<file path="config.mk">
export PLATFORM = asap7
export DESIGN_NAME = btn_press_conditioner
export DESIGN_NICKNAME = d
export VERILOG_FILES = /design/src/rtl/btn_press_conditioner.sv
export SDC_FILE = /design/constraint.sdc
export NUM_CORES = 1
export LEC_CHECK = 0
export BUFFER_PORTS_ARGS = -buffer_cell BUFx2_ASAP7_75t_R
export CORE_MARGIN = 2
export CORE_UTILIZATION = 45
export CORNER = TC
export CTS_CLUSTER_SIZE = 25
export DETAILED_ROUTE_END_ITERATION = 6
export PLACE_DENSITY = 0.7
export SLEW_MARGIN = 25
export SYNTH_ARGS = -nofsm -noshare
export SYNTH_HDL_FRONTEND = slang
export SYNTH_SLANG_ARGS = --single-unit
</file>
<file path="constraint.sdc">
# times in ps, capacitances in fF
create_clock -name clk -period 410 [get_ports clk]
set_input_delay 41 -clock clk [delete_from_list [all_inputs] [get_ports clk]]
set_output_delay 41 -clock clk [all_outputs]
set_load 2 [all_outputs]
</file>
<file path="src/rtl/btn_press_conditioner.sv">
`default_nettype none
// ============================================================================
// btn_press_conditioner
// Synchronizes, debounces and edge-qualifies four raw push-buttons into a
// one-cycle press vector plus a multi-press flag.
// Revision: 1.0
// ============================================================================
module btn_press_conditioner #(
  parameter int DEBOUNCE_CYCLES = 50000,
  parameter int CNT_W           = 16
) (
  input  logic       clk,
  input  logic       rst_n,
  input  logic [3:0] btn_raw,
  output logic [3:0] btn,
  output logic       invalid,
  output logic       busy
);

  localparam logic [CNT_W-1:0] c_cnt_last = CNT_W'(DEBOUNCE_CYCLES - 1);

  typedef enum logic [0:0] {
    ST_IDLE = 1'b0,
    ST_HOLD = 1'b1
  } state_t;

  logic [3:0] r_s1;
  logic [3:0] r_s2;
  logic [3:0] w_db;
  logic       w_multi;
  state_t     r_state;

  // Two-flop synchronizer per bit; bits are not coherent with each other.
  always_ff @(posedge clk or negedge rst_n) begin
    if (!rst_n) begin
      r_s1 <= 4'b0;
      r_s2 <= 4'b0;
    end else begin
      r_s1 <= btn_raw;
      r_s2 <= r_s1;
    end
  end

  // A new level is accepted only after it has differed from the debounced
  // value for DEBOUNCE_CYCLES consecutive cycles; any agreement restarts it.
  for (genvar i = 0; i < 4; i++) begin : g_bit
    logic [CNT_W-1:0] r_cnt;
    logic             r_db;

    always_ff @(posedge clk or negedge rst_n) begin
      if (!rst_n) begin
        r_cnt <= '0;
        r_db  <= 1'b0;
      end else if (r_s2[i] == r_db) begin
        r_cnt <= '0;
      end else if (r_cnt == c_cnt_last) begin
        r_db  <= r_s2[i];
        r_cnt <= '0;
      end else begin
        r_cnt <= r_cnt + 1'b1;
      end
    end

    assign w_db[i] = r_db;
  end

  assign w_multi = ($countones(w_db) > 1);

  // One event per episode: IDLE fires on any debounced press, HOLD waits
  // until every debounced bit has returned to zero.
  always_ff @(posedge clk or negedge rst_n) begin
    if (!rst_n) begin
      r_state <= ST_IDLE;
      btn     <= 4'b0;
      invalid <= 1'b0;
      busy    <= 1'b0;
    end else begin
      case (r_state)
        ST_IDLE: begin
          if (w_db != 4'b0) begin
            btn     <= w_db;
            invalid <= w_multi;
            busy    <= 1'b1;
            r_state <= ST_HOLD;
          end else begin
            btn     <= 4'b0;
            invalid <= 1'b0;
            busy    <= 1'b0;
          end
        end
        ST_HOLD: begin
          btn     <= 4'b0;
          invalid <= 1'b0;
          if (w_db == 4'b0) begin
            busy    <= 1'b0;
            r_state <= ST_IDLE;
          end else begin
            busy    <= 1'b1;
          end
        end
        default: begin
          btn     <= 4'b0;
          invalid <= 1'b0;
          busy    <= 1'b0;
          r_state <= ST_IDLE;
        end
      endcase
    end
  end

endmodule
`default_nettype wire

</file>
* Word level (Yosys, flattened, before mapping) *
Index checks and enable logic that the tools add are counted.

storage, ports and cells
  register bits = 82
  logic and storage cells = 55
  output and inout port bits = 6

cells by class
  muxes and demuxes = 15
  $lt $le $gt $ge = 1
  equal/unequal tests = 8
  $add $sub $neg = 7
  bitwise logic cells = 5
  reductions and logical operators = 6

operators with widths
  operator                                                               number
  16-bit two-way mux                                                     8
  16-bit by 1-bit adder with 16-bit output (second input constant)       4
  16-bit equality test (second input constant)                           4
  4-bit case mux with 2 select lines                                     1
  2-bit AND reduction                                                    4
  1-bit NOT                                                              5
  1-bit by 1-bit adder with 2-bit output                                 2
  1-bit equality test                                                    4
  4-bit logical NOT                                                      1
  4-bit two-way mux                                                      1
  1-bit case mux with 2 select lines                                     2
  4-bit nonzero test                                                     1
  2-bit by 2-bit adder with 3-bit output                                 1
  3-bit by 1-bit > comparator with 1-bit output (second input constant)  1
  1-bit two-way mux                                                      3

* Depth between registers and ports, before layout *
Gate-level depths: netlist of the first run.

  depth in word-level cells = 5
  gate-level depth with buffers = 6

* Worst setup path after synthesis of the first run *
No wires, ideal clock.

  kind = flip-flop to flip-flop
  from = reg g_bit[0].r_cnt[0]
  to = reg g_bit[0].r_cnt[14]
  path buffers = 0
  slack = 131.6 ps
  library setup time = 8.5 ps
  arrival = 269.9 ps
  data required time = 401.5 ps
  cell stages (with the launch flop) = 5
  clock period less this slack = 278.4 ps
  path through = DFFASRHQNx1 -> OR5x1 -> OR5x1 -> OA21x2 -> OA211x2

on the way
  longest elaborated chain between the ends = 3
  elaborated cells on any way between the ends = 4

RTL lines
  element                                                                           RTL line  source
  start: declaration                                                                47        logic [CNT_W-1:0] r_cnt;
  start signal: assignment                                                          60        r_cnt <= r_cnt + 1'b1;
  16-bit by 1-bit adder with 16-bit output or 16-bit equality test (tied branches)  60, 56
  16-bit two-way mux *                                                              56        end else if (r_cnt == c_cnt_last) begin
  16-bit two-way mux *                                                              54        end else if (r_s2[i] == r_db) begin

Mark *: on every way between the ends. The rest lies on a longest branch, timed or not.
A chain may end at the register's enable or synchronous reset.

* Worst setup path in the final report of the first run *
Ends and elaborated chain as after synthesis.

==> results of run 1 <==
flip-flops by register name (all words and copies together), names as in the netlist:
register	cells
r_state	1
invalid	1
r_s1	4
g_bit.r_db	4
r_s2	4
g_bit.r_cnt	64
btn	4
worst max path at each step:
| stage | from | to | depth (start not counted) |
|---|---|---|---|
| final | g_bit[0].r_cnt[0]$_DFF_PN0_ | g_bit[0].r_cnt[14]$_DFF_PN0_ | 4 |
| after global routing | g_bit[0].r_cnt[0]$_DFF_PN0_ | g_bit[0].r_cnt[14]$_DFF_PN0_ | 4 |
| after CTS | g_bit[0].r_cnt[0]$_DFF_PN0_ | g_bit[0].r_cnt[14]$_DFF_PN0_ | 4 |
| after detailed placement | g_bit[0].r_cnt[0]$_DFF_PN0_ | g_bit[0].r_cnt[14]$_DFF_PN0_ | 4 |
| after global placement | g_bit[0].r_cnt[0]$_DFF_PN0_ | g_bit[0].r_cnt[14]$_DFF_PN0_ | 4 |
| after floorplan | g_bit[0].r_cnt[0]$_DFF_PN0_ | g_bit[0].r_cnt[14]$_DFF_PN0_ | 4 |
report_power, final:
part	switching, mW	internal [mW]
clock	0.0756	0.0739
sequential	0.00511	0.141
combinational	0.0151	0.00856
total	0.0959	0.224
stage by stage:
step | hold WS (ps) | instance area (um^2) | setup slack, ps | power, mW | util
6_report | 7.58 | 64.6 | 117 | 0.320 | 0.540
5_1_grt | 4.73 | 64.6 | 106 | 0.332 | 0.540
3_3_place_gp | 46.6 | 62.3 | 125 | 0.173 | 0.521
4_1_cts | 8.33 | 64.6 | 117 | 0.322 | 0.540
3_5_place_dp | 46.6 | 62.3 | 121 | 0.173 | 0.521
2_1_floorplan | 19.8 | 59.6 | 132 | 0.167 | -
worst register-to-register path, stage by stage (launching register included):
cell         delay, ps
DFFASRHQNx1         80
OR5x1               72
OR5x1               62
OA21x2              35
OA211x2             40
logic make-up (layout without fill, tap and decap cells):
family / count (synthesis) / count (layout)
simple gates: 170 / 170
flops: 82 / 82
fa+ha+maj: 1 / 1
other cells: 1 / 82
compound gates: 45 / 45
xor+xnor: 14 / 14
buf+inv: 33 / 60
repair_timing:
action / in CTS / in global routing
setup buffers: 0 / 0
hold buffers: 8 / 0
setup endpoints to repair: 0 / 0
endpoints found under the hold margin: 4 / 0
layout by cell type (no fill, tap or decap), types with 11 or more instances in the layout:
cell | synthesis | final
NAND2x1 | 37 | 37
AND2x2 | 15 | 15
OR4x1 | 17 | 17
TIEHIx1 | 1 | 82
OR3x1 | 28 | 28
INVx1 | 24 | 24
XOR2x2 | 12 | 12
OR5x1 | 14 | 14
BUFx2 | 9 | 22
OAI21x1 | 21 | 21
DFFASRHQNx1 | 82 | 82
AND3x1 | 40 | 40
OA211x2 | 11 | 11
metal layers:
layer	global-route usage	up-vias	share of wire
M1	-	1335	-
M2	0.107	2002	0.41
M3	0.0885	140	0.50
M4	0.0138	21	0.072
M5	0.0164	0	0.022
M6	0	0	0
M7	0	-	0
cell type report:
type / count / area, um^2
Tie cell: 82 / 3.59
Inverter: 24 / 1.05
Tap cell: 80 / 2.33
Multi-Input combinational cell: 230 / 23.3
Clock buffer: 15 / 1.69
Fill cell: 644 / 55.0
Sequential cell: 82 / 31.1
Clock inverter: 1 / 0.0729
Timing Repair Buffer: 20 / 1.53
==> impl_metrics.ini, run 1 <==
[run_status]
outcome = finished clean

[synth]
netlist.top_cell.by_area = DFFASRHQNx1
ys_warn_count = 1
synth_compound_area_frac = 0.0941
synth-xor-area-share = 0.0400
avgSynthCellArea_um2 = 0.162
syn_inst = 346
synth_top_area_frac = 0.554
synth_comb_area_leader = simple AND/OR/NAND/NOR gates
synthArstFlopShare = 1.00
seq_area_frac_synth = 0.554
ys_seq_elements = 82
synth_common_cells = 82 x DFFASRHQNx1, 40 x AND3x1, 37 x NAND2x1
synth-simple-area-share = 0.278
syn_area_um2 = 56.1
ys.flop_type = DFFASRHQNx1
synth_cell_types = 23
yosys.area_share.adder = 0.00234
synth_most_common_cell = DFFASRHQNx1
netlist_top_cells_area = DFFASRHQNx1 55%, AND3x1 6.2%, NAND2x1 5.8%

[worst_setup_path]
reg2reg_from = g_bit[0].r_cnt[0]$_DFF_PN0_
worst_path_largest_cell_delay_ps = 80
cp_slowest_cell = DFFASRHQNx1
crit_type = reg2reg
r2r_slack_ps = 117
crit_top_cell = OR5x1
arrival_ps = 350
crit_chain = OR5x1, OR5x1, OA21x2, OA211x2
critPathTopFamily = simple AND/OR/NAND/NOR gates
start_kind = register
r2r_cells = 4
critPathCaptureType = register
crit_path_max_fanout = 7
cp_num_buf_inv = 0
required_ps = 467
timing.rr.end = g_bit[0].r_cnt[14]$_DFF_PN0_

[detailed_routing]
wire_per_inst_um = 1.59
totalWireLength_um = 849
wl_m2_um = 346
wl_m4_um = 61
num_vias = 3498
via_per_inst = 6.55
ant_nets = 0
wl_m3_um = 422
dr.pass1.iters = 3
initialDrtViolationCount = 135
remaining_drc_errors = 0

[power_and_ir_drop]
vdd_drop_max_uv = 2390
p_leak_nw = 40.1
pwr_density_cell_mw_per_mm2 = 4950

[placed_design]
dp.cells = 510
place_hpwl_um = 597
place.gp.congestion = 0.509
io_buffers = 11

[layout]
instances_no_fill = 534
areaGrowthSynthToFinish_pct = 15.2
antenna_cells = 0
drive_gt1_frac = 0.209
fin_nets = 455

[clock_network]
clock_latency_ps = 63
h-tree-depth = 3
clockBufferDepth = 2
cts_tree = done
cts-root-buf = BUFx4
path_clk_slew_ps = 24
cts_buffers = 9
cts_resized = 0
clock-sinks = 82

[sta]
hold_viol_final = 0
finClkSkew_ps = 3.67
rsz0062_at_grt = false
fmax_mhz = 3410
relSlewSlack = 0.402
period_share = 0.715
fin_crit_ps = 293
worst-slew-pin-transition_ps = 191
slew_viol_final = 0
setup_viol = 0
setup_tns_ps = 0

[die]
fp.dieW_um = 15.2
io_pins = 12
core_um2 = 120
die_area_um2 = 230
die_h_um = 15.2
initial_core_util = 0.469
rows = 40

[worst_hold_path]
hp-class = in2async

[global_route]
gr-usage-all-layers = 0.0461
grt_pass1_vias = 3179
grt_max_degree = 43
grt_overflow = 0
grt_pass1_wl_mm = 1.43

[flow_run]
drv_cap = 0
(Power assumes the default switching activity.)
==> run 2, diff against run 1 <==
- ABC_AREA: unset -> 1
- clock period: 410 -> 288 ps (I/O delays scaled with it)
==> run 2 against run 1 <==
  * Routed wire length rose by 17%
  * Final cell count rose by 33%
  * Count of clock-buffer cells in the layout fell by 3
  * Sequential cell count did not move
  * Via count rose by 20%
  * Non-clock buffer count rose by 7
  * Maximum frequency rose by 18%
  * Synthesized cell count rose by 45%
  * Power rose by 45%
  * Global-route usage rose by 0.24 points
  * Core utilization fell by 1.2 points
  * Sequential power rose by 40%
  * Largest power group unchanged
==> impl_metrics.ini, run 2 <==
[run_status]
outcome = finished clean

[detailed_routing]
initialDrtViolationCount = 86
dr.pass1.iters = 3
totalWireLength_um = 996
num_vias = 4194
remaining_drc_errors = 0
ant_nets = 0
wire_per_inst_um = 1.40
via_per_inst = 5.90

[sta]
fin_crit_ps = 249
setup_tns_ps = 0
fmax_mhz = 4010
hold_viol_final = 0
relSlewSlack = 0.450
worst-slew-pin-transition_ps = 176
slew_viol_final = 0
period_share = 0.866
rsz0062_at_grt = false
finClkSkew_ps = 3.72
setup_viol = 0

[synth]
ys_warn_count = 1
synth_top_area_frac = 0.447
synth_cell_types = 29
netlist_top_cells_area = DFFASRHQNx1 45%, NOR2x1 11%, NAND2x1 8.7%
ys_seq_elements = 82
synth_common_cells = 90 x NOR2x1, 82 x DFFASRHQNx1, 72 x INVx1
syn_inst = 501
synthArstFlopShare = 1.00
seq_area_frac_synth = 0.447
ys.flop_type = DFFASRHQNx1
avgSynthCellArea_um2 = 0.139
synth_most_common_cell = NOR2x1
syn_area_um2 = 69.6
netlist.top_cell.by_area = DFFASRHQNx1

[global_route]
grt_overflow = 0
gr-usage-all-layers = 0.0484
grt_pass1_wl_mm = 1.74
grt_pass1_vias = 3981
grt_max_degree = 83

[clock_network]
cts_tree = done
clockBufferDepth = 2
cts_hold_buf = 13
cts_resized = 0
h-tree-depth = 3
path_clk_slew_ps = 24
cts_buffers = 9
cts-root-buf = BUFx4
clock-sinks = 82
clock_latency_ps = 64
cts_setup_buffers = 0

[worst_setup_path]
required_ps = 335
r2r_cells = 6
timing.rr.end = g_bit[3].r_cnt[9]$_DFF_PN0_
arrival_ps = 296
r2r_slack_ps = 39
start_kind = register
reg2reg_from = g_bit[3].r_cnt[0]$_DFF_PN0_
critPathCaptureType = register
crit_type = reg2reg
crit_path_max_fanout = 7

[die]
rows = 45
io_pins = 12
die_h_um = 16.4
fp.dieW_um = 16.4
core_um2 = 150
die_area_um2 = 270
initial_core_util = 0.463

[layout]
regMostFlops = g_bit.r_cnt
layout_commonest_cell = NOR2x1
antenna_cells = 0
drive_gt1_frac = 0.196
fin_nets = 623
areaGrowthSynthToFinish_pct = 14.0
largest_reg_flops = 64
mostFrequentLayoutCells = 90 x NOR2x1, 82 x DFFASRHQNx1, 82 x TIEHIx1, 72 x INVx1, 69 x NAND2x1
fill_cells = 781

[placed_design]
place.gp.congestion = 0.523
io_buffers = 11
place_hpwl_um = 753

[worst_hold_path]
hp-class = in2async

[flow_run]
drv_cap = 0

[power_and_ir_drop]
finalPower_uw = 464
p_leak_nw = 51.0
vdd_drop_max_uv = 2400
pwr_density_cell_mw_per_mm2 = 5850
-- run 2: cell types whose count changed in the layout (fill, tap and decap cells not counted), sizes merged, moves of 8 or more --
cell,before,now
NOR2,8,101
INV,25,81
NAND2,37,77
OR3,28,1
AOI21,3,22
AND2,15,31
AND3,40,24
AO21,1,17
OR4,17,1
OR5,14,0
NOR3,1,11
OA211,11,1
NAND3,0,9
OR2,10,2
-- run 2: worst max path at each step --
stage	from	endpoint	slack, ps	cells after the start
finish	g_bit[3].r_cnt[0]$_DFF_PN0_	g_bit[3].r_cnt[9]$_DFF_PN0_	39	6
global route	g_bit[3].r_cnt[0]$_DFF_PN0_	g_bit[3].r_cnt[9]$_DFF_PN0_	29	6
CTS	g_bit[3].r_cnt[0]$_DFF_PN0_	g_bit[3].r_cnt[9]$_DFF_PN0_	39	6
detailed placement	g_bit[3].r_cnt[0]$_DFF_PN0_	g_bit[3].r_cnt[9]$_DFF_PN0_	40	6
global placement	g_bit[3].r_cnt[0]$_DFF_PN0_	g_bit[3].r_cnt[9]$_DFF_PN0_	43	6
floorplan	g_bit[3].r_cnt[0]$_DFF_PN0_	g_bit[3].r_cnt[9]$_DFF_PN0_	52	6
-- run 2: final cells by class --
type / instances / area, um^2 / area share
inverters: 78 / 3.56 / 0.0448
well taps: 90 / 2.62 / 0.0331
tie cells: 82 / 3.59 / 0.0452
clock buffers: 12 / 1.53 / 0.0193
repair buffers: 27 / 2.07 / 0.0261
clock inverters: 3 / 0.233 / 0.00294
flip-flops and latches: 82 / 31.1 / 0.392
multi-input cells: 337 / 34.7 / 0.437
-- run 2: layer usage --
| layer | wire length (um) | vias up | GRT usage | share of wire |
|---|---|---|---|---|
| M1 | - | 1689 | - | - |
| M2 | 412 | 2352 | 0.108 | 0.41 |
| M3 | 503 | 136 | 0.0978 | 0.51 |
| M4 | 55 | 17 | 0.0125 | 0.055 |
| M5 | 24 | 0 | 0.0178 | 0.024 |
| M6 | 0 | 0 | 0 | 0 |
| M7 | 0 | - | 0 | 0 |
-- run 2: worst max-delay path, stage by stage, from the launching register on --
cell         delay (ps)
DFFASRHQNx1          76
NOR2x2               22
NAND2x2              36
NOR2x2               29
NAND2x1              18
XNOR2x2              40
NOR2x2                9
-- run 2: cells by family after synthesis --
logic type / synth area share
compound gates: 0.0934
other cells: 0.000628
xor+xnor: 0.0369
buf+inv: 0.0547
simple gates: 0.368
flops: 0.447
-- run 2: through the flow --
stage               instances  instance area, um^2  hold slack (ps)   util  worst slack [ps]
floorplan                 582                 73.1             7.64      -              52.1
global placement          683                 76.6             34.3  0.510              43.3
detailed placement        683                 76.6             34.5  0.510              39.5
CTS                       711                 79.4             9.36  0.528              38.5
global route              711                 79.4             4.87  0.528              28.9
finish                    711                 79.4             2.49  0.528              38.6
-- run 2: report_power, final --
| part | total [mW] | switching, mW | leakage, nW | internal, mW |
|---|---|---|---|---|
| registers | 0.206 | 0.00530 | 12.0 | 0.200 |
| clock network | 0.219 | 0.115 | 2.25 | 0.104 |
| logic | 0.0395 | 0.0276 | 36.7 | 0.0119 |
| total | 0.464 | 0.148 | 51.0 | 0.316 |
==> run 3, diff against run 2 <==
- ABC_AREA: 1 -> unset
==> run 3 against run 2 <==
  * The flow now finishes with violations (negative hold slack)
  * Clock skew increased by 0.42 ps
  * Final cell count decreased by 22%
  * Count of clock-buffer cells in the layout unchanged
  * Die area decreased by 15%
  * Combinational power increased by 4%
  * Core utilization increased by 2.7 points
  * Hold slack got worse by 6.5 ps
  * Critical path depth decreased by 2
  * Routed wire length decreased by 12%
  * Sequential cell count unchanged
  * Global-route usage about the same
  * Register-to-register slack got worse by 23 ps
  * Critical path type unchanged
  * Largest cell class is now flip-flops and latches
  * Highest routed layer unchanged
==> impl_metrics.ini, run 3 (same netlist as run 1, synthesis figures left out) <==
[power_and_ir_drop]
p_leak_nw = 43.4
vdd_drop_max_uv = 4270
p_clk_frac = 0.441
p_seq_frac = 0.466
p_sw_uw = 144
swShare = 0.326
pwr_density_cell_mw_per_mm2 = 6670
power_frac_comb = 0.093
p_int_uw = 298

[die]
rows = 40
initial_core_util = 0.469
die_area_um2 = 230
die_h_um = 15.2
core_um2 = 120
fp.dieW_um = 15.2
io_pins = 12

[worst_setup_path]
r2r_slack_ps = 15
r2r_cells = 4
crit_type = reg2reg
crit_path_max_fanout = 7
worst_path_largest_cell_delay_ps = 71
cp_slowest_cell = DFFASRHQNx1
crit_chain = OR5x1, OR4x1, XOR2x2, AND2x2
critPathCaptureType = register
timing.rr.end = g_bit[0].r_cnt[12]$_DFF_PN0_
required_ps = 335
arrival_ps = 320
start_kind = register
reg2reg_from = g_bit[0].r_cnt[3]$_DFF_PN0_

[sta]
setup_viol = 0
hold_viol_final = 12
hold_slack_ps = -3.98
worst-slew-pin-transition_ps = 205
timing.final.ws_setup_ps = 15.5
fin_crit_ps = 273
relSlewSlack = 0.358
fmax_mhz = 3670
slew_viol_final = 0
rsz0062_at_grt = false
finClkSkew_ps = 4.15
period_share = 0.946
setup_tns_ps = 0

[worst_hold_path]
hp-class = in2async

[global_route]
grt_pass1_vias = 3349
grt_max_degree = 83
grt_pass1_wl_mm = 1.51
gr-usage-all-layers = 0.0489
grt_overflow = 0

[clock_network]
cts-root-buf = BUFx4
h-tree-depth = 3
clock-sinks = 82
cts_tree = done
cts_buffers = 9
clock_latency_ps = 64
cts_resized = 0
path_clk_slew_ps = 26
clockBufferDepth = 2

[detailed_routing]
remaining_drc_errors = 0
wire_per_inst_um = 1.58
totalWireLength_um = 879
dr.pass1.iters = 4
top_layer_used = M5
wl_m3_um = 447
initialDrtViolationCount = 108
via_per_inst = 6.35
wl_m2_um = 351
num_vias = 3538
ant_nets = 0
wl_m4_um = 62

[flow_run]
drv_cap = 0

[layout]
areaGrowthSynthToFinish_pct = 18.3
multiInputGateArea_um2 = 23.3
regMostFlops = g_bit.r_cnt
antenna_cells = 0
fill_cells = 625
mostFrequentLayoutCells = 82 x DFFASRHQNx1, 82 x TIEHIx1, 40 x AND3x1, 37 x NAND2x1, 28 x OR3x1
instances_no_fill = 557
largest_reg_flops = 64
fin_nets = 478
seqCellArea_um2 = 31.1
drive_gt1_frac = 0.247

[run_status]
outcome = finished, violations left
violations = negative hold slack

[placed_design]
dp.cells = 528
place_hpwl_um = 617
io_buffers = 11
place.gp.congestion = 0.513
post-place-ws_ps = 20.1
[run 3: area by class of cell]
| class | instances | share of cell area |
|---|---|---|
| Multi-Input combinational cell | 230 | 0.351 |
| Clock buffer | 12 | 0.0187 |
| Tie cell | 82 | 0.0541 |
| Sequential cell | 82 | 0.469 |
| Tap cell | 80 | 0.0352 |
| Clock inverter | 4 | 0.00484 |
| Timing Repair Buffer | 43 | 0.0523 |
| Inverter | 24 | 0.0158 |
[run 3: critical path, delay by kind of cell (launching register included)]
family           cells  cell delay [ps]
XOR/XNOR             1               41
flip-flops           1               70
AND/OR/NAND/NOR      3              143
[run 3: per-layer routing]
metal | GRT usage | up-vias
M1 | - | 1381
M2 | 0.112 | 2021
M3 | 0.0971 | 120
M4 | 0.0162 | 16
M5 | 0.0143 | 0
M6 | 0 | 0
M7 | 0 | -
[run 3: worst max-delay path by stage]
stage | startpoint | endpoint | cells past startpoint
after floorplan | g_bit[0].r_cnt[0]$_DFF_PN0_ | g_bit[0].r_cnt[14]$_DFF_PN0_ | 4
after global placement | g_bit[0].r_cnt[3]$_DFF_PN0_ | g_bit[0].r_db$_DFFE_PN0P_ | 5
after detailed placement | g_bit[0].r_cnt[3]$_DFF_PN0_ | g_bit[0].r_db$_DFFE_PN0P_ | 5
after CTS | g_bit[0].r_cnt[3]$_DFF_PN0_ | g_bit[0].r_cnt[12]$_DFF_PN0_ | 4
after global routing | g_bit[0].r_cnt[3]$_DFF_PN0_ | g_bit[0].r_cnt[12]$_DFF_PN0_ | 4
final | g_bit[0].r_cnt[3]$_DFF_PN0_ | g_bit[0].r_cnt[12]$_DFF_PN0_ | 4
[run 3: power by group through the flow]
stage          sequential (mW)  combinational [mW]  clock, mW
2_1_floorplan            0.214              0.0232          0
3_3_place_gp             0.212              0.0380          0
3_5_place_dp             0.213              0.0381          0
4_1_cts                  0.206              0.0411      0.199
5_1_grt                  0.206              0.0442      0.209
6_report                 0.206              0.0412      0.195
[run 3: metrics by stage]
| step | instance area [um^2] | utilization | power [mW] |
|---|---|---|---|
| after detailed placement | 63.8 | 0.534 | 0.251 |
| after global placement | 63.8 | 0.534 | 0.250 |
| after CTS | 66.3 | 0.555 | 0.447 |
| final | 66.3 | 0.555 | 0.443 |
| after floorplan | 59.6 | - | 0.237 |
| after global routing | 66.3 | 0.555 | 0.459 |
[run 3: timing repair]
action | CTS | global route
hold endpoints to repair | 57 | 0
hold buffers | 13 | 0
setup buffers | 0 | 0
